$ cat src/rtl/mips_mem_pkg.sv
// -----------------------------------------------------------------------------
// mips_mem_pkg
// Shared types and defaults for the single-port memory arbiter of the
// pipelined MIPS core.
//   arb_state_e  : arbiter FSM state encoding
//   DEF_DATA_W   : default memory word width
//   DEF_ADDR_W   : default byte address width
// -----------------------------------------------------------------------------
package mips_mem_pkg;

    localparam int DEF_DATA_W = 32;
    localparam int DEF_ADDR_W = 32;

    typedef enum logic [1:0] {
        ARB_IDLE  = 2'd0,   // no access in flight
        ARB_D_ACC = 2'd1,   // load/store in flight
        ARB_I_ACC = 2'd2    // instruction fetch in flight
    } arb_state_e;

endpackage : mips_mem_pkg

$ cat src/rtl/ifetch_buf.sv
// -----------------------------------------------------------------------------
// ifetch_buf
// One-entry instruction buffer (valid, address, data) used by
// mem_port_arbiter when ARB_IBUF_EN is defined. It lets a hazard-stalled
// refetch of the same PC complete without touching memory.
// Ports:
//   clk, reset    : clock, synchronous active-high reset
//   i_load        : fetch completed this cycle; capture address and data
//   i_load_addr   : address of the completed fetch
//   i_load_data   : instruction word returned by memory
//   i_inval_req   : a store completed this cycle
//   i_inval_addr  : address of that store (snooped against the entry)
//   i_pc          : current fetch address
//   o_hit         : entry valid and its address equals i_pc
//   o_data        : buffered instruction word
// -----------------------------------------------------------------------------
module ifetch_buf
    import mips_mem_pkg::*;
#(
    parameter int DATA_W = DEF_DATA_W,
    parameter int ADDR_W = DEF_ADDR_W
) (
    input  logic              clk,
    input  logic              reset,
    input  logic              i_load,
    input  logic [ADDR_W-1:0] i_load_addr,
    input  logic [DATA_W-1:0] i_load_data,
    input  logic              i_inval_req,
    input  logic [ADDR_W-1:0] i_inval_addr,
    input  logic [ADDR_W-1:0] i_pc,
    output logic              o_hit,
    output logic [DATA_W-1:0] o_data
);

    logic              r_valid;
    logic [ADDR_W-1:0] r_addr;
    logic [DATA_W-1:0] r_data;

    always_ff @(posedge clk) begin
        if (reset) begin
            r_valid <= 1'b0;
        end else if (i_load) begin
            r_valid <= 1'b1;
        end else if (i_inval_req && (i_inval_addr == r_addr)) begin
            // Self-modifying code: a store over the buffered word kills it.
            r_valid <= 1'b0;
        end
    end

    // NOTE: the address/data storage has no reset; it is only observed
    // through r_valid, so resetting it would add logic for no behaviour.
    always_ff @(posedge clk) begin
        if (i_load) begin
            r_addr <= i_load_addr;
            r_data <= i_load_data;
        end
    end

    assign o_hit  = r_valid && (r_addr == i_pc);
    assign o_data = r_data;

endmodule : ifetch_buf

$ cat src/rtl/mem_port_arbiter.sv
// -----------------------------------------------------------------------------
// mem_port_arbiter
// Shares one single-ported unified instruction/data memory between the Fetch
// stage and the Memory stage. Accesses are serialised, data first, and a
// single pipeline-wide freeze (MemStall) is raised until every access needed
// by the current pipeline cycle has completed. Fetched instructions and load
// data are held in registers here until the pipeline advances.
//
// Build option: define ARB_IBUF_EN to add a one-entry instruction buffer
// (ifetch_buf) so that refetching the same PC while the pipeline is
// hazard-stalled costs no memory access. Without it every advance refetches.
//
// Ports:
//   clk, reset              : clock, synchronous active-high reset
//   IfetchReqF, PCF         : fetch request and address
//   MemReadM, MemWriteM     : load/store request (never both high)
//   ALUOutM, WriteDataM     : data address and store data
//   InstrF                  : fetched instruction
//   ReadDataM               : load result
//   MemStall                : freeze all pipeline registers
//   mem_req, mem_we         : memory request / write strobe
//   mem_addr, mem_wdata     : memory address / write data
//   mem_ready, mem_rdata    : memory completion / read data
// -----------------------------------------------------------------------------
module mem_port_arbiter
    import mips_mem_pkg::*;
#(
    parameter int DATA_W = DEF_DATA_W,
    parameter int ADDR_W = DEF_ADDR_W
) (
    input  logic              clk,
    input  logic              reset,
    input  logic              IfetchReqF,
    input  logic [ADDR_W-1:0] PCF,
    input  logic              MemReadM,
    input  logic              MemWriteM,
    input  logic [ADDR_W-1:0] ALUOutM,
    input  logic [DATA_W-1:0] WriteDataM,
    output logic [DATA_W-1:0] InstrF,
    output logic [DATA_W-1:0] ReadDataM,
    output logic              MemStall,
    output logic              mem_req,
    output logic              mem_we,
    output logic [ADDR_W-1:0] mem_addr,
    output logic [DATA_W-1:0] mem_wdata,
    input  logic              mem_ready,
    input  logic [DATA_W-1:0] mem_rdata
);

    arb_state_e        r_state;
    arb_state_e        w_state_next;

    logic              r_d_done;
    logic              r_i_done;
    logic              r_mem_we;
    logic [ADDR_W-1:0] r_mem_addr;
    logic [DATA_W-1:0] r_mem_wdata;
    logic [DATA_W-1:0] r_instr;
    logic [DATA_W-1:0] r_read_data;

    logic              w_data_pend;
    logic              w_fetch_pend;
    logic              w_stall;
    logic              w_launch_d;
    logic              w_launch_i;
    logic              w_d_cmpl;
    logic              w_i_cmpl;
    logic              w_ibuf_hit;

    // -------------------------------------------------------------------------
    // Optional instruction buffer
    // -------------------------------------------------------------------------
`ifdef ARB_IBUF_EN
    logic [DATA_W-1:0] w_ibuf_data;

    ifetch_buf #(
        .DATA_W (DATA_W),
        .ADDR_W (ADDR_W)
    ) u_ifetch_buf (
        .clk          (clk),
        .reset        (reset),
        .i_load       (w_i_cmpl),
        .i_load_addr  (r_mem_addr),
        .i_load_data  (mem_rdata),
        .i_inval_req  (w_d_cmpl && r_mem_we),
        .i_inval_addr (r_mem_addr),
        .i_pc         (PCF),
        .o_hit        (w_ibuf_hit),
        .o_data       (w_ibuf_data)
    );

    assign InstrF = w_ibuf_hit ? w_ibuf_data : r_instr;
`else
    assign w_ibuf_hit = 1'b0;
    assign InstrF     = r_instr;
`endif

    // -------------------------------------------------------------------------
    // Pending conditions and the pipeline freeze. The done flags remember
    // which accesses of the current (frozen) pipeline cycle are already served.
    // -------------------------------------------------------------------------
    assign w_data_pend  = (MemReadM || MemWriteM) && !r_d_done;
    assign w_fetch_pend = IfetchReqF && !r_i_done && !w_ibuf_hit;
    assign w_stall      = w_data_pend || w_fetch_pend;
    assign MemStall     = w_stall;

    // -------------------------------------------------------------------------
    // FSM: state register
    // -------------------------------------------------------------------------
    // NOTE: sequential state uses non-blocking assignments so every register
    // samples pre-edge values regardless of block ordering.
    always_ff @(posedge clk) begin
        if (reset) begin
            r_state <= ARB_IDLE;
        end else begin
            r_state <= w_state_next;
        end
    end

    // -------------------------------------------------------------------------
    // FSM: next state and access strobes. Data wins over fetch in IDLE.
    // -------------------------------------------------------------------------
    // NOTE: every output of this block is defaulted first so no path leaves
    // one unassigned (which would infer a latch).
    always_comb begin
        w_state_next = r_state;
        w_launch_d   = 1'b0;
        w_launch_i   = 1'b0;
        w_d_cmpl     = 1'b0;
        w_i_cmpl     = 1'b0;
        unique case (r_state)
            ARB_IDLE: begin
                if (w_data_pend) begin
                    w_state_next = ARB_D_ACC;
                    w_launch_d   = 1'b1;
                end else if (w_fetch_pend) begin
                    w_state_next = ARB_I_ACC;
                    w_launch_i   = 1'b1;
                end
            end
            ARB_D_ACC: begin
                if (mem_ready) begin
                    w_state_next = ARB_IDLE;
                    w_d_cmpl     = 1'b1;
                end
            end
            ARB_I_ACC: begin
                if (mem_ready) begin
                    w_state_next = ARB_IDLE;
                    w_i_cmpl     = 1'b1;
                end
            end
            default: begin
                w_state_next = ARB_IDLE;
            end
        endcase
    end

    // -------------------------------------------------------------------------
    // Request registers, result registers and done flags
    // -------------------------------------------------------------------------
    always_ff @(posedge clk) begin
        if (reset) begin
            r_mem_we    <= 1'b0;
            r_mem_addr  <= '0;
            r_mem_wdata <= '0;
            r_instr     <= '0;
            r_read_data <= '0;
            r_d_done    <= 1'b0;
            r_i_done    <= 1'b0;
        end else begin
            // Request fields are latched once at launch and held for the
            // whole access, independent of later input changes.
            if (w_launch_d) begin
                r_mem_addr  <= ALUOutM;
                r_mem_we    <= MemWriteM;
                r_mem_wdata <= WriteDataM;
            end else if (w_launch_i) begin
                r_mem_addr  <= PCF;
                r_mem_we    <= 1'b0;
            end

            if (w_d_cmpl && !r_mem_we) begin
                r_read_data <= mem_rdata;
            end
            if (w_i_cmpl) begin
                r_instr <= mem_rdata;
            end

            // A completion always happens with MemStall high, so the clear on
            // an advance cycle never collides with a set.
            if (!w_stall) begin
                r_d_done <= 1'b0;
                r_i_done <= 1'b0;
            end else begin
                if (w_d_cmpl) begin
                    r_d_done <= 1'b1;
                end
                if (w_i_cmpl) begin
                    r_i_done <= 1'b1;
                end
            end
        end
    end

    assign mem_req   = (r_state != ARB_IDLE);
    assign mem_we    = r_mem_we;
    assign mem_addr  = r_mem_addr;
    assign mem_wdata = r_mem_wdata;
    assign ReadDataM = r_read_data;

endmodule : mem_port_arbiter

$ cat config.mk
export PLATFORM = ihp-sg13g2
export DESIGN_NAME = mem_port_arbiter
export DESIGN_NICKNAME = d
export VERILOG_FILES = /design/src/rtl/mips_mem_pkg.sv /design/src/rtl/ifetch_buf.sv /design/src/rtl/mem_port_arbiter.sv
export SDC_FILE = /design/constraint.sdc
export NUM_CORES = 1
export LEC_CHECK = 0
export BUFFER_PORTS_ARGS = -buffer_cell sg13g2_buf_2
export CELL_PAD_IN_SITES_DETAIL_PLACEMENT = 0
export CELL_PAD_IN_SITES_GLOBAL_PLACEMENT = 2
export CORE_MARGIN = 18
export CORE_UTILIZATION = 28
export DETAILED_ROUTE_END_ITERATION = 7
export PLACE_DENSITY_LB_ADDON = 0.05
export SKIP_LAST_GASP = 1
export SYNTH_ARGS = -nofsm -noshare
export SYNTH_HDL_FRONTEND = slang
export SYNTH_SLANG_ARGS = --single-unit
$ cat constraint.sdc
create_clock -name clk -period 0.89 [get_ports clk]
set_input_delay 0.178 -clock clk [delete_from_list [all_inputs] [get_ports clk]]
set_output_delay 0.178 -clock clk [all_outputs]
set_load 0.01 [all_outputs]
$ cat ihp-sg13g2_excerpts/config.mk
# Excerpt of ihp-sg13g2/config.mk
# The design's config.mk overrides what is set with ?=.
export DONT_USE_CELLS += \
sg13g2_lgcp_1 \
sg13g2_sighold \
sg13g2_slgcp_1 \
sg13g2_dfrbp_2
export MIN_ROUTING_LAYER    ?= Metal2
export MAX_ROUTING_LAYER    ?= Metal5
$ cat ihp-sg13g2_excerpts/tech.lef
# Excerpt of ihp-sg13g2/lef/sg13g2_tech.lef
LAYER Metal1
  TYPE ROUTING ;
  DIRECTION HORIZONTAL ;
  PITCH 0.42 ;
  WIDTH 0.16 ;
END Metal1
LAYER Metal2
  TYPE ROUTING ;
  DIRECTION VERTICAL ;
  PITCH 0.48 ;
  WIDTH 0.20 ;
END Metal2
LAYER Metal3
  TYPE ROUTING ;
  DIRECTION HORIZONTAL ;
  PITCH 0.42 ;
  WIDTH 0.20 ;
END Metal3
LAYER Metal4
  TYPE ROUTING ;
  DIRECTION VERTICAL ;
  PITCH 0.48 ;
  WIDTH 0.20 ;
END Metal4
LAYER Metal5
  TYPE ROUTING ;
  DIRECTION HORIZONTAL ;
  PITCH 0.42 ;
  WIDTH 0.20 ;
END Metal5
# Excerpt of ihp-sg13g2/lef/sg13g2_stdcell.lef
SITE CoreSite
  CLASS CORE ;
  SIZE 0.48 BY 3.78 ;
END CoreSite
$ cat ihp-sg13g2_excerpts/setRC.tcl
# Excerpt of ihp-sg13g2/setRC.tcl
# kohm/um and pF/um, for estimates until the routed wires are extracted.
set_layer_rc -layer Metal2 -resistance 2.53519E-03 -capacitance 1.69121E-04
set_layer_rc -layer Metal3 -resistance 1.54329E-03 -capacitance 1.82832E-04
set_layer_rc -layer Metal4 -resistance 6.31424E-04 -capacitance 1.66454E-04
set_layer_rc -layer Metal5 -resistance 6.84051E-04 -capacitance 8.57431E-05
set_wire_rc -signal -resistance 2.07259E-03 -capacitance 1.73072E-04
set_wire_rc -clock -resistance 2.48603E-03 -capacitance 1.44812E-04
$ cat ihp-sg13g2_excerpts/cells.lib
/* An excerpt, not the whole library; the values are those that the flow read. Cells: for some kinds
   of gate, the type with the most instances after synthesis of the first run. Some cells of the
   worst setup path after layout of the first run are included. Delay tables are given for some arcs
   of that path. Other cells, attributes and tables are omitted. */
/* ihp-sg13g2/lib/sg13g2_stdcell_typ_1p20V_25C.lib */
library (sg13g2_stdcell_typ_1p20V_25C) {
  delay_model : table_lookup;
  capacitive_load_unit (1,pf);
  leakage_power_unit : "1pW";
  time_unit : "1ns";
  voltage_unit : "1V";
  nom_temperature : 25;
  nom_voltage : 1.2;
  operating_conditions (sg13g2_stdcell_typ_1p20V_25C) {
    process : 1;
    temperature : 25;
    voltage : 1.2;
  }
  lu_table_template (TIMING_DELAY_7x7ds1) {
    variable_1 : input_net_transition;
    variable_2 : total_output_net_capacitance;
  }
  cell (sg13g2_a21oi_1) {
    area : 9.072;
    cell_leakage_power : 114.477;
    pin (Y) {
      direction : "output";
      function : "!((A1*A2)+B1)";
    }
    pin (A1) {
      direction : "input";
      capacitance : 0.00301392;
      rise_capacitance : 0.00298592;
      fall_capacitance : 0.00304192;
    }
    pin (A2) {
      direction : "input";
      capacitance : 0.00304949;
      rise_capacitance : 0.00309582;
      fall_capacitance : 0.00300316;
    }
    pin (B1) {
      direction : "input";
      capacitance : 0.00287829;
      rise_capacitance : 0.0029488;
      fall_capacitance : 0.00280779;
    }
  }
  cell (sg13g2_buf_16) {
    area : 45.36;
    pin (X) {
      direction : "output";
      function : "A";
      timing () {
        related_pin : "A";
        timing_sense : positive_unate;
        timing_type : combinational;
        cell_fall (TIMING_DELAY_7x7ds1) {
          index_1 ("0.0186, 0.0966, 0.174, 0.3294, 0.6408, 1.263, 2.5074");
          index_2 ("0.001, 0.3744, 0.624, 1.0368, 1.728, 2.88, 4.8");
          values ( \
            "0.0631229, 0.12956, 0.165312, 0.223308, 0.320019, 0.480939, 0.749005", \
            "0.100157, 0.167888, 0.203552, 0.261638, 0.358405, 0.519348, 0.78702", \
            "0.124746, 0.194519, 0.230303, 0.288416, 0.385101, 0.546034, 0.813954", \
            "0.160312, 0.234926, 0.270804, 0.328902, 0.425571, 0.586231, 0.854067", \
            "0.208986, 0.292811, 0.329244, 0.386726, 0.482565, 0.643289, 0.910704", \
            "0.26891, 0.367907, 0.406347, 0.464199, 0.560185, 0.719694, 0.985989", \
            "0.346639, 0.465055, 0.50836, 0.569306, 0.66554, 0.826143, 1.0922" \
          );
        }
      }
    }
    pin (A) {
      direction : "input";
      capacitance : 0.0170499;
      rise_capacitance : 0.0173358;
      fall_capacitance : 0.016764;
    }
  }
  cell (sg13g2_dfrbpq_1) {
    area : 48.9888;
    cell_leakage_power : 510.516;
    pin (Q) {
      direction : "output";
      function : "IQ";
    }
    pin (CLK) {
      direction : "input";
      capacitance : 0.00276968;
      rise_capacitance : 0.00296935;
      fall_capacitance : 0.00253673;
    }
    pin (D) {
      direction : "input";
      capacitance : 0.00141962;
      rise_capacitance : 0.00140953;
      fall_capacitance : 0.00142972;
    }
    pin (RESET_B) {
      direction : "input";
      capacitance : 0.00508666;
      rise_capacitance : 0.00509659;
      fall_capacitance : 0.00507838;
    }
    ff (IQ,IQN) {
      clear : "RESET_B'";
      clocked_on : "CLK";
      next_state : "D";
    }
  }
  cell (sg13g2_inv_2) {
    area : 7.2576;
    pin (Y) {
      direction : "output";
      function : "!(A)";
      timing () {
        related_pin : "A";
        timing_sense : negative_unate;
        timing_type : combinational;
        cell_fall (TIMING_DELAY_7x7ds1) {
          index_1 ("0.0186, 0.0966, 0.174, 0.3294, 0.6408, 1.263, 2.5074");
          index_2 ("0.001, 0.0468, 0.078, 0.1296, 0.216, 0.36, 0.6");
          values ( \
            "0.0173028, 0.0716669, 0.106156, 0.163123, 0.258475, 0.417396, 0.68226", \
            "0.0342181, 0.117249, 0.15504, 0.213225, 0.308645, 0.46743, 0.732307", \
            "0.0429622, 0.15119, 0.195612, 0.259395, 0.357625, 0.516723, 0.781222", \
            "0.0539328, 0.201876, 0.259013, 0.336465, 0.4471, 0.613105, 0.878538", \
            "0.0687964, 0.27678, 0.354385, 0.456963, 0.594909, 0.787725, 1.07158", \
            "0.0883517, 0.380479, 0.491683, 0.632519, 0.819937, 1.06572, 1.40555", \
            "0.113438, 0.515765, 0.676644, 0.88139, 1.14059, 1.48104, 1.92428" \
          );
        }
      }
    }
    pin (A) {
      direction : "input";
      capacitance : 0.00567488;
      rise_capacitance : 0.0057764;
      fall_capacitance : 0.00557335;
    }
  }
  cell (sg13g2_nand2_1) {
    area : 7.2576;
    cell_leakage_power : 81.2456;
    pin (Y) {
      direction : "output";
      function : "!(A*B)";
    }
    pin (A) {
      direction : "input";
      capacitance : 0.00288593;
      rise_capacitance : 0.00292764;
      fall_capacitance : 0.00284422;
    }
    pin (B) {
      direction : "input";
      capacitance : 0.00297812;
      rise_capacitance : 0.00309603;
      fall_capacitance : 0.0028602;
    }
  }
  cell (sg13g2_nor2_1) {
    area : 7.2576;
    cell_leakage_power : 82.9235;
    pin (Y) {
      direction : "output";
      function : "!(A+B)";
    }
    pin (A) {
      direction : "input";
      capacitance : 0.00304068;
      rise_capacitance : 0.00301218;
      fall_capacitance : 0.00306918;
    }
    pin (B) {
      direction : "input";
      capacitance : 0.00291906;
      rise_capacitance : 0.00299277;
      fall_capacitance : 0.00284534;
    }
  }
  cell (sg13g2_o21ai_1) {
    area : 9.072;
    cell_leakage_power : 126.64;
    pin (Y) {
      direction : "output";
      function : "!((A1+A2)*B1)";
    }
    pin (A1) {
      direction : "input";
      capacitance : 0.00337155;
      rise_capacitance : 0.00346418;
      fall_capacitance : 0.00327892;
    }
    pin (A2) {
      direction : "input";
      capacitance : 0.0033406;
      rise_capacitance : 0.00352754;
      fall_capacitance : 0.00315366;
    }
    pin (B1) {
      direction : "input";
      capacitance : 0.00320963;
      rise_capacitance : 0.00329962;
      fall_capacitance : 0.00311964;
    }
  }
}
# [Yosys cells after proc, flatten, opt, wreduce, memory -nomap -nowiden]
# Index checks and enable logic that the tools add are counted.
# Widths: inputs -> output; s select.
[word_totals] inputBits=134 elab_cells=43 ff_bits=133 out_inout_bits=131
[op_classes] bitwise_logic=1 n_reduce_logical=14 mux=16 eq_ne=4
[op_table] cell="$mux 32" count=2
[op_table] cell="$mux 1" count=10
[op_table] cell="$mux 2" count=3
[op_table] cell="$pmux 2 s2" count=1
[op_table] cell="$reduce_bool 2->1" count=2
[op_table] cell="$reduce_or 2->1" count=2
[op_table] cell="$logic_and 1x1->1" count=3
[op_table] cell="$logic_not 1->1" count=3
[op_table] cell="$ne 3x3->1 const B" count=1
[op_table] cell="$eq 2x1->1 const B" count=1
[op_table] cell="$eq 2x2->1 const B" count=1
[op_table] cell="$logic_not 2->1" count=1
[op_table] cell="$logic_or 1x1->1" count=2
[op_table] cell="$ne 2x1->1 const B" count=1
[op_table] cell="$reduce_and 2->1" count=1
[op_table] cell="$not 1->1" count=1

# [Depth between registers and ports, before layout]
# Gate-level depths: netlist of the first run.
[depth] depth_word=7 ltp_mapped=8 depth_no_buf=5

# [Least setup slack after synthesis of the first run]
# Ideal clock, no wire load.
[synth_timing] path_kind="reg-to-reg" from="register r_state[0]" to="register r_mem_addr[0], in the netlist mem_addr[0]" t_arrival_ns=0.827 t_required_ns=0.762 period_less_slack_ns=0.955 path_slack_ns=-0.065 path_stages_with_launch=7 n_path_buf=2 setup_time_ns=0.128 cell_sequence="dfrbpq_1 > or2_1 > buf_8 > nor2_2 > buf_8 > nand3_1 > o21ai_1"
[synth_via] elab_chain_len=3 word_cells_on_any_way=5 classes_between="mux (3); reduce/logical (2)"
[synth_rtl] item="start, declared" line_no="mem_port_arbiter.sv:50" source="arb_state_e r_state;"
[synth_rtl] item="start signal, assigned" line_no="mem_port_arbiter.sv:116" source="r_state <= w_state_next;"
[synth_rtl] item="$logic_not 2->1 *" line_no="mem_port_arbiter.sv:131" source="unique case (r_state)"
[synth_rtl] item="$mux 1" line_no="mem_port_arbiter.sv:131"
[synth_rtl] item="$mux 32 or $reduce_bool 2->1 (tied branches)"
[synth_rtl] item="end signal, assigned" line_no="mem_port_arbiter.sv:175" source="r_mem_addr <= ALUOutM;"
[synth_rtl] item="end, declared" line_no="mem_port_arbiter.sv:56" source="logic [ADDR_W-1:0] r_mem_addr;"
# Mark *: on every way between the ends. The rest lies on a longest branch, timed or not.
# A chain may end at the register's enable or synchronous reset.

# [Final worst setup path of the first run]
[layout_timing] from="register r_d_done" to="output MemStall"
[layout_via] elab_chain_len=3
[layout_rtl] item="start, declared" line_no="mem_port_arbiter.sv:53" source="logic r_d_done;"
[layout_rtl] item="start signal, assigned" line_no="mem_port_arbiter.sv:169" source="r_d_done <= 1'b0;"
[layout_rtl] item="start signal, assigned" line_no="mem_port_arbiter.sv:193" source="r_d_done <= 1'b0;"
[layout_rtl] item="start signal, assigned" line_no="mem_port_arbiter.sv:197" source="r_d_done <= 1'b1;"
[layout_rtl] item="$logic_not 1->1" line_no="mem_port_arbiter.sv:102" source="assign w_data_pend = (MemReadM || MemWriteM) && !r_d_done;"
[layout_rtl] item="$logic_and 1x1->1" line_no="mem_port_arbiter.sv:102"
[layout_rtl] item="$logic_or 1x1->1" line_no="mem_port_arbiter.sv:104" source="assign w_stall = w_data_pend || w_fetch_pend;"
[layout_rtl] item="end, declared" line_no="mem_port_arbiter.sv:41" source="output logic MemStall,"
# Every way passes these cells.

# [Cells and area after synthesis of the first run, for the excerpt's cell types]
[synth_cells_by_type] cell="nand2_1" count=192 area_um2=1393.5
[synth_cells_by_type] cell="dfrbpq_1" count=133 area_um2=6515.5
[synth_cells_by_type] cell="a21oi_1" count=99 area_um2=898.1
[synth_cells_by_type] cell="o21ai_1" count=65 area_um2=589.7
[synth_cells_by_type] cell="nor2_1" count=33 area_um2=239.5
[synth_cells_by_type] cell="inv_2" count=1 area_um2=7.3
[synth_cells_by_type] cell="types not in the excerpt (17)" count=181 area_um2=1868.8
[synth_cells_by_type] cell="all cells" count=704 area_um2=11512.3

# [Worst setup path after layout of the first run, arc by arc]
# Loads are pin plus wire capacitance. Wire resistance can move a delay away from a plain table lookup.
[layout_path_start] path_kind="reg-to-output" launch_clock_arrival_ns=0.3591
[layout_path_arcs] cell="dfrbpq_2" pins="CLK -> Q" edges="rise -> rise" wire_delay_in_ns=0.0000 in_slew_ns=0.0265 load_cap_pF=0.0110 arc_delay_ns=0.1869 out_arrival_ns=0.5460
[layout_path_arcs] cell="inv_2" pins="A -> Y" edges="rise -> fall" wire_delay_in_ns=0.0001 in_slew_ns=0.0364 load_cap_pF=0.0102 arc_delay_ns=0.0334 out_arrival_ns=0.5794
[layout_path_arcs] cell="a22oi_1" pins="B1 -> Y" edges="fall -> rise" wire_delay_in_ns=0.0001 in_slew_ns=0.0238 load_cap_pF=0.0152 arc_delay_ns=0.1432 out_arrival_ns=0.7226
[layout_path_arcs] cell="buf_8" pins="A -> X" edges="rise -> rise" wire_delay_in_ns=0.0001 in_slew_ns=0.1596 load_cap_pF=0.0276 arc_delay_ns=0.1244 out_arrival_ns=0.8472
[layout_path_arcs] cell="inv_8" pins="A -> Y" edges="rise -> fall" wire_delay_in_ns=0.0003 in_slew_ns=0.0331 load_cap_pF=0.0237 arc_delay_ns=0.0261 out_arrival_ns=0.8736
[layout_path_arcs] cell="buf_16" pins="A -> X" edges="fall -> fall" wire_delay_in_ns=0.0005 in_slew_ns=0.0173 load_cap_pF=0.0277 arc_delay_ns=0.0672 out_arrival_ns=0.9413
[layout_path_arcs] cell="buf_16" pins="A -> X" edges="fall -> fall" wire_delay_in_ns=0.0006 in_slew_ns=0.0210 load_cap_pF=0.0146 arc_delay_ns=0.0666 out_arrival_ns=1.0086
[layout_capture] t_arrival_ns=1.0088 t_required_ns=0.7120 path_slack_ns=-0.2968

==> impl_metrics.tcl, run 1 <==
set metrics [dict create \
    cts_made_buffers 49 \
    vias 6727 \
    nFillCells 2287 \
    multi_input_area_mm2 0.00538 \
    yosysUniqueCellTypes 23 \
    clkPwrFrac 0.375 \
    max_stage_delay_ns 0.19 \
    rsz0062_at_grt "yes" \
    tns_ns -20.10 \
    leakage_uw 1.35 \
    final_cell_area_mm2 0.0223 \
    htree_levels 5 \
    cp_max_fo 2 \
    grt_pass1_wl_mm 52.1 \
    overflow 0 \
    core-area_mm2 0.0405 \
    dp_worst_setup_slack_ns -0.255 \
    route.detailed.drc 0 \
    tightest_slew_ns 0.209 \
    maxCapViolCount 0 \
    post-dp-hpwl_mm 26.6 \
    yosys_warnings 1 \
    power.total_uw 20400 \
    vias_per_cell 4.89 \
    place_congestion 0.561 \
    netlist_instances 704 \
    nNetsFinal 1505 \
    area_growth_pct 94.1 \
    status "complete, but fails checks" \
    setup_violations 136 \
    clk_pin_slew_ns 0.03 \
    switching_share 0.199 \
    yosysTopAreaCellShare 0.566 \
    criticalPathCategory "flop to output pin" \
    hold_viol 0 \
    dieArea_mm2 0.0570 \
    antenna_found_initial 0 \
    grt_max_degree 17 \
    worstHoldPathType "input port to flop" \
    postRouteAntennaNets 0 \
    tritoncts "built" \
    die_y_um 239 \
    fmax_mhz 843 \
    nWellTaps 0 \
    cts_sinks 133 \
    crit_top_cell "buf_16" \
    num_rows 53 \
    syn_area_mm2 0.0115 \
    yosysTopAreaCell "dfrbpq_1" \
    drt-total-wl_mm 36.0 \
    crit_slowest_cell "dfrbpq_2" \
    start_util 0.284 \
    first_pass_iters 4 \
    worst-path-buf-inv 5 \
    max_slew_margin 0.917 \
    power_density_mw_per_mm2 914 \
    io_pins 265 \
    required_ns 0.71 \
    first_iter_violations 274 \
    die_w_um 239 \
    p_int_uw 16400 \
    drive_gt1_frac 0.545 \
    clockBufferDepth 3 \
    clk_latency_ns 0.38 \
    seq_area_frac_synth 0.566 \
    worstPathCellList "inv_2, a22oi_1, buf_8, inv_8, buf_16, buf_16" \
    fin_ws_ns -0.297 \
    dpl_cell_area_mm2 0.0160 \
    final.period_utilization 1.33 \
    cp-end-kind "output pin" \
    n_antenna_cell 0 \
    ctsRootBufferMaster "buf_8" \
    synth.avg_cell_area_um2 16.4 \
    drv_fanout 1 \
    comb_power_share 0.186 \
    ir_drop_mv 37.4 \
    netSwitchingPower_uw 4050 \
    fin_skew_ns 0.0284 \
    ys_seq_elements 133 \
    p_seq_frac 0.440 \
    failed_checks "fanout limit, setup timing" \
    grt_use_total 0.0796 \
    critPathLaunchType "flop" \
    regArea_mm2 0.00665 \
    crit_family "buffers and inverters" \
    routedWlPerCell_um 26.2 \
    drv_slew 0 \
    final_core_util 0.552 \
    layout_min_cycle_time_ns 1.19 \
    worstPathArrival_ns 1.01 \
    synth_area_leaders "dfrbpq_1 57%, nand2_1 12%, a21oi_1 7.8%, o21ai_1 5.1%, or3_1 3.5%" \
    grt_pass1_vias 7385 \
    io_buffers 264 \
]
==> layout make-up <==
class | count | share of cell area
tie cells | 133 | 0.0432
multi-input cells | 504 | 0.241
repair buffers | 545 | 0.347
clock inverters | 5 | 0.00122
flip-flops and latches | 133 | 0.297
inverters | 5 | 0.00219
clock buffers | 50 | 0.0677
==> cell usage after synthesis (all sizes together) <==
cell type  count
nor3           5
nand3         33
nor2          36
tiehi          1
nor2b         32
buf           61
a22oi          2
a21oi         99
dfrbpq       133
o21ai         65
nand3b         4
and2           1
inv            5
or3           32
nand2        192
or2            3
==> worst min-delay path: stages <==
cell and delay [ns]:
buf_2 0.06, nor2_2 0.05, o21ai_1 0.06
==> per-stage QoR <==
step	hold slack, ns	instances
global placement	0.278	1162
finish	0.0157	1375
global route	-0.000336	1375
detailed placement	0.283	1162
floorplan	0.270	836
CTS	0.00000289	1319
==> logic make-up after synthesis <==
| logic type | Yosys count | synth area share |
|---|---|---|
| buffers and inverters | 66 | 0.0583 |
| AOI/OAI and AO/OA | 166 | 0.131 |
| other | 1 | 0.000630 |
| DFF | 133 | 0.566 |
| and+or+nand+nor | 338 | 0.244 |
==> power by group through the flow <==
stage	Clock, uW	Sequential, uW	Combinational [uW]
after floorplan	0	9010	1090
after global placement	0	8960	2430
after detailed placement	0	8960	2420
after CTS	7770	8910	3280
after global routing	8100	9010	4080
final	7650	8980	3790
==> state kept, by name, indices dropped and copies added, names as in the netlist <==
name / count
mem_addr: 32
r_i_done: 1
r_d_done: 1
mem_wdata: 32
mem_we: 1
InstrF: 32
r_state: 2
ReadDataM: 32
==> per-layer routing <==
| layer | wire length [um] | global-route usage | up-vias |
|---|---|---|---|
| Metal1 | - | - | 3659 |
| Metal2 | 19400 | 0.188 | 3034 |
| Metal3 | 16300 | 0.135 | 34 |
| Metal4 | 263 | 0.000455 | 0 |
| Metal5 | 0 | 0 | - |
==> timing repair <==
action,in CTS,in global routing
hold buffers,73,2
setup endpoints to repair,133,221
setup buffers,36,65
pin swaps,137,98
hold endpoints to repair,104,2
resized for setup,216,233
==> final timing paths <==
check | from | to | slack [ns] | depth (start not counted)
worst max-delay path | r_d_done$_SDFFE_PP0P_ | MemStall | -0.30 | 6
worst max register to register | r_state[0]$_SDFFE_PP0P_ | mem_addr[14]$_SDFFE_PP0P_ | -0.21 | 7
worst min-delay path | PCF[10] | mem_addr[10]$_SDFFE_PP0P_ | 0.02 | 3
worst min register to register | mem_wdata[15]$_SDFFE_PP0P_ | mem_wdata[15]$_SDFFE_PP0P_ | 0.29 | 2
==> layout by cell type, fill, tap and decap left out, types with 4 or more instances in the layout <==
cell type	instances
tiehi	133
a21oi_2	90
buf_16	44
nand3_1	33
buf_4	12
nor3_2	4
nand2_1	42
nor2_1	29
dfrbpq_1	61
dlygate4sd3_1	75
buf_1	98
inv_1	6
o21ai_1	65
a21oi_1	9
nor2_2	7
nand2_2	150
buf_8	127
nor2b_1	32
or3_1	32
nand3b_1	4
dfrbpq_2	72
buf_2	239
Power figures use the tool's default switching activity.
==> run 2: changes to the inputs <==
--- a/config.mk
+++ b/config.mk
@@ -11,6 +11,7 @@
 export CORE_MARGIN = 18
 export CORE_UTILIZATION = 28
 export DETAILED_ROUTE_END_ITERATION = 7
+export MAX_ROUTING_LAYER = Metal4
 export PLACE_DENSITY_LB_ADDON = 0.05
 export SKIP_LAST_GASP = 1
 export SYNTH_ARGS = -nofsm -noshare
==> impl_metrics.tcl, run 2 (synthesis results as in run 1) <==
set metrics [dict create \
    holdCritStartpoint "PCF[21]" \
    ctsRootBufferMaster "buf_8" \
    htree_levels 5 \
    drive_gt1_frac 0.543 \
    n_antenna_cell 0 \
    postRouteAntennaNets 0 \
    tightest_slew_ns 0.204 \
    final_core_util 0.535 \
    power_density_mw_per_mm2 936 \
    routedWlPerCell_um 26.4 \
    fmax_mhz 838 \
    first_pass_iters 4 \
    criticalPathCategory "flop to output pin" \
    core-area_mm2 0.0405 \
    antenna_found_initial 0 \
    worstPathArrival_ns 1.01 \
    grt_max_degree 17 \
    fin_ws_ns -0.303 \
    first_iter_violations 255 \
    maxCapViolCount 0 \
    start_util 0.284 \
    vias 6492 \
    failed_checks "fanout limit, setup timing" \
    overflow 0 \
    io_buffers 264 \
    mostFrequentLayoutCells "260 x buf_2, 150 x nand2_2, 133 x tiehi, 99 x buf_8, 90 x a21oi_2" \
    regArea_mm2 0.00662 \
    clockBufferDepth 3 \
    layout_commonest_cell "buf_2" \
    critPathLaunchType "flop" \
    min_path_cells 3 \
    nFillCells 2318 \
    cts_sinks 133 \
    rrSetupSlack_ns -0.19 \
    grt_use_total 0.110 \
    drv_fanout 1 \
    num_rows 53 \
    ir_drop_mv 24.6 \
    wl_metal4_um 190 \
    tritoncts "built" \
    rsz0062_at_grt "yes" \
    cp_max_fo 2 \
    power.total_uw 20300 \
    clk_pin_slew_ns 0.03 \
    multi_input_area_mm2 0.00538 \
    area_growth_pct 88.1 \
    reg2reg_to "mem_addr[21]$_SDFFE_PP0P_" \
    drv_slew 0 \
    drt-total-wl_mm 35.3 \
    cp-end-kind "output pin" \
    hold_viol 0 \
    io_pins 265 \
    route.layer.metal2.wl_mm 19.1 \
    nWellTaps 0 \
    required_ns 0.71 \
    route.metal3.wl_mm 16.0 \
    tns_ns -17.39 \
    route.detailed.drc 0 \
    setup_violations 135 \
    final.period_utilization 1.34 \
    cts_made_buffers 49 \
    grt_pass1_wl_mm 52.1 \
    worstHoldPathType "input port to flop" \
    max_slew_margin 0.919 \
    die_y_um 239 \
    leakage_uw 1.38 \
    grt_pass1_vias 7447 \
    dieArea_mm2 0.0570 \
    vias_per_cell 4.84 \
    die_w_um 239 \
    place_congestion 0.702 \
    status "complete, but fails checks" \
    min_to "mem_addr[21]$_SDFFE_PP0P_" \
    nNetsFinal 1470 \
    clk_latency_ns 0.38 \
    r2r-start "r_i_done$_SDFFE_PP0P_" \
    post-dp-hpwl_mm 26.6 \
    reg2regPathDepth 9 \
    layout_min_cycle_time_ns 1.19 \
    fin_skew_ns 0.0151 \
]
[run 2: cell count changes in the layout (fill, tap and decap cells not counted), sizes merged]
cell,before,now
buf,520,486
dlygate4sd3,75,74
[run 2: routing by layer]
metal | share of wire | track usage
Metal4 | 0.0054 | 0.000455
Metal2 | 0.54 | 0.188
Metal5 | 0 | -
Metal3 | 0.45 | 0.135
[run 2: worst max path at each step]
stage	from	end	slack, ns
CTS	r_i_done$_SDFFE_PP0P_	MemStall	-0.30
detailed placement	MemWriteM	mem_wdata[20]$_SDFFE_PP0P_	-0.25
finish	r_d_done$_SDFFE_PP0P_	MemStall	-0.30
global route	r_i_done$_SDFFE_PP0P_	MemStall	-0.35
floorplan	r_state[0]$_SDFFE_PP0P_	mem_addr[0]$_SDFFE_PP0P_	-0.06
global placement	MemWriteM	mem_wdata[12]$_SDFFE_PP0P_	-0.24
[run 2: per-stage QoR]
stage,cell area [um^2],setup WS (ns),std cells,hold slack [ns]
6_report,21700,-0.303,1340,0.0207
5_1_grt,21700,-0.346,1340,0.00774
4_1_cts,20300,-0.295,1319,0.00000289
3_5_place_dp,16000,-0.255,1162,0.283
3_3_place_gp,16000,-0.243,1162,0.278
2_1_floorplan,12600,-0.0584,836,0.270
[run 2: what timing repair did]
action / in CTS / in global routing
resized for setup: 216 / 180
setup buffers: 36 / 31
endpoints found under the setup margin: 133 / 198
cloned: 0 / 0
hold endpoints to repair: 104 / 1
hold buffers: 73 / 1
pin swaps: 137 / 102
[run 2: area by class of cell]
cell class / count / share of cell area
Sequential cell: 133 / 0.306
Clock inverter: 5 / 0.00126
Tie cell: 133 / 0.0446
Clock buffer: 50 / 0.0698
Inverter: 5 / 0.00226
Multi-Input combinational cell: 504 / 0.248
Timing Repair Buffer: 510 / 0.328
[run 2: where the power goes]
group | total (uW) | internal [uW] | switching (uW)
clock network | 7650 | 5350 | 2300
logic | 3660 | 2130 | 1530
registers | 8960 | 8760 | 196
total | 20300 | 16200 | 4020
[run 2: critical path, stage by stage (launching register included)]
cell and delay (ns):
dfrbpq_2 0.19, inv_2 0.03, a22oi_1 0.14, buf_8 0.13
inv_8 0.03, buf_16 0.07, buf_16 0.07
==> run 3: changes to the inputs <==
--- a/config.mk
+++ b/config.mk
@@ -8,6 +8,7 @@
 export BUFFER_PORTS_ARGS = -buffer_cell sg13g2_buf_2
 export CELL_PAD_IN_SITES_DETAIL_PLACEMENT = 0
 export CELL_PAD_IN_SITES_GLOBAL_PLACEMENT = 2
+export CORE_ASPECT_RATIO = 1.75
 export CORE_MARGIN = 18
 export CORE_UTILIZATION = 28
 export DETAILED_ROUTE_END_ITERATION = 7
==> impl_metrics.tcl, run 3 (synthesis results as in run 1) <==
set metrics [dict create \
    cts_made_buffers 49 \
    clk_latency_ns 0.37 \
    nFillCells 2424 \
    num_rows 70 \
    cts_sinks 133 \
    vias 6327 \
    clockBufferDepth 3 \
    clk_pin_slew_ns 0.03 \
    grt_pass1_wl_mm 49.7 \
    worstHoldPathType "input port to flop" \
    leakage_uw 1.42 \
    drive_gt1_frac 0.435 \
    setup_violations 103 \
    nWellTaps 0 \
    htree_levels 5 \
    start_util 0.285 \
    final_core_util 0.505 \
    routedWlPerCell_um 25.2 \
    rsz0062_at_grt "yes" \
    area_growth_pct 77.1 \
    holdCritStartpoint "PCF[23]" \
    fin_cells 1324 \
    mostFrequentLayoutCells "279 x buf_2, 133 x tiehi, 131 x nand2_1, 93 x buf_8, 76 x dfrbpq_1" \
    nNetsFinal 1454 \
    dieArea_mm2 0.0576 \
    antenna_found_initial 0 \
    route.detailed.drc 0 \
    drv_fanout 1 \
    io_buffers 264 \
    post-dp-hpwl_mm 26.0 \
    final.period_utilization 1.28 \
    grt_use_total 0.107 \
    overflow 0 \
    ctsRootBufferMaster "buf_8" \
    first_iter_violations 214 \
    reg2reg_to "mem_addr[27]$_SDFFE_PP0P_" \
    fin_skew_ns 0.00512 \
    n_antenna_cell 0 \
    criticalPathCategory "flop to output pin" \
    cp-end-kind "output pin" \
    die_y_um 304 \
    place_congestion 0.720 \
    layout_min_cycle_time_ns 1.14 \
    grt_pass1_vias 7180 \
    core-area_mm2 0.0404 \
    max_slew_margin 0.923 \
    worstPathArrival_ns 0.96 \
    min_to "mem_addr[23]$_SDFFE_PP0P_" \
    rrSetupSlack_ns -0.22 \
    status "complete, but fails checks" \
    power_density_mw_per_mm2 981 \
    route.metal3.wl_mm 15.9 \
    failed_checks "fanout limit, setup timing" \
    ir_drop_mv 27.3 \
    tightest_slew_ns 0.194 \
    reg2regPathDepth 8 \
    r2r-start "r_state[0]$_SDFFE_PP0P_" \
    wl_metal4_um 222 \
    maxCapViolCount 0 \
    hold_viol 0 \
    grt_max_degree 17 \
    cp_max_fo 3 \
    drt-total-wl_mm 33.4 \
    route.layer.metal2.wl_mm 17.3 \
    drv_slew 0 \
    io_pins 265 \
    layout_commonest_cell "buf_2" \
    die_w_um 189 \
    critPathLaunchType "flop" \
    fmax_mhz 879 \
    place_inst 1173 \
    postRouteAntennaNets 0 \
    vias_per_cell 4.78 \
    fin_ws_ns -0.248 \
    first_pass_iters 4 \
    tritoncts "built" \
    min_path_cells 3 \
    required_ns 0.71 \
]
[run 3: critical path: stages (launching register included)]
cell and delay (ns):
dfrbpq_2 0.18, or2_2 0.18, buf_8 0.10, buf_16 0.07, buf_16 0.07
[run 3: what timing repair did]
item / in CTS / in global routing
pin swaps: 77 / 36
hold buffers: 70 / 2
setup buffers: 21 / 6
endpoints found under the hold margin: 102 / 2
resized for setup: 108 / 110
setup endpoints to repair: 133 / 188
[run 3: final cells by class]
type                            count  area, um^2  area share
Multi-Input combinational cell    504        4720       0.232
Timing Repair Buffer              494        6510       0.319
Inverter                            5        36.3     0.00178
Clock buffer                       50        1510      0.0741
Tie cell                          133         965      0.0473
Clock inverter                      5        27.2     0.00133
Sequential cell                   133        6620       0.325
[run 3: report_power, final]
part | switching (uW) | total [uW] | internal, uW
clock network | 2240 | 7590 | 5350
registers | 164 | 8940 | 8780
logic | 1450 | 3480 | 2030
[run 3: worst max path at each step]
| stage | start | end | slack (ns) | cells after the start |
|---|---|---|---|---|
| floorplan | r_state[0]$_SDFFE_PP0P_ | mem_addr[0]$_SDFFE_PP0P_ | -0.06 | 6 |
| global placement | r_state[0]$_SDFFE_PP0P_ | mem_addr[0]$_SDFFE_PP0P_ | -0.33 | 6 |
| detailed placement | MemWriteM | mem_addr[31]$_SDFFE_PP0P_ | -0.47 | 9 |
| CTS | r_i_done$_SDFFE_PP0P_ | MemStall | -0.25 | 5 |
| global route | r_state[0]$_SDFFE_PP0P_ | mem_req | -0.31 | 4 |
| finish | r_state[0]$_SDFFE_PP0P_ | mem_req | -0.25 | 4 |
[run 3: routing by layer]
metal / up-vias / track usage / part of all wire
Metal1: 3558 / - / -
Metal3: 31 / 0.130 / 0.48
Metal2: 2738 / 0.184 / 0.52
Metal4: 0 / 0.000844 / 0.0066
Metal5: - / - / 0
[run 3: per-stage QoR]
| step | cell area, um^2 | TNS, ns | total power, uW | setup WS, ns | hold slack, ns |
|---|---|---|---|---|---|
| floorplan | 12600 | -3.01 | 10100 | -0.0584 | 0.270 |
| global placement | 16000 | -24.21 | 11400 | -0.335 | 0.278 |
| detailed placement | 16000 | -25.18 | 11300 | -0.471 | 0.283 |
| CTS | 19600 | -14.60 | 19700 | -0.246 | 0.0000670 |
| global route | 20400 | -25.32 | 20800 | -0.306 | 0.000403 |
| finish | 20400 | -16.07 | 20000 | -0.248 | 0.0185 |
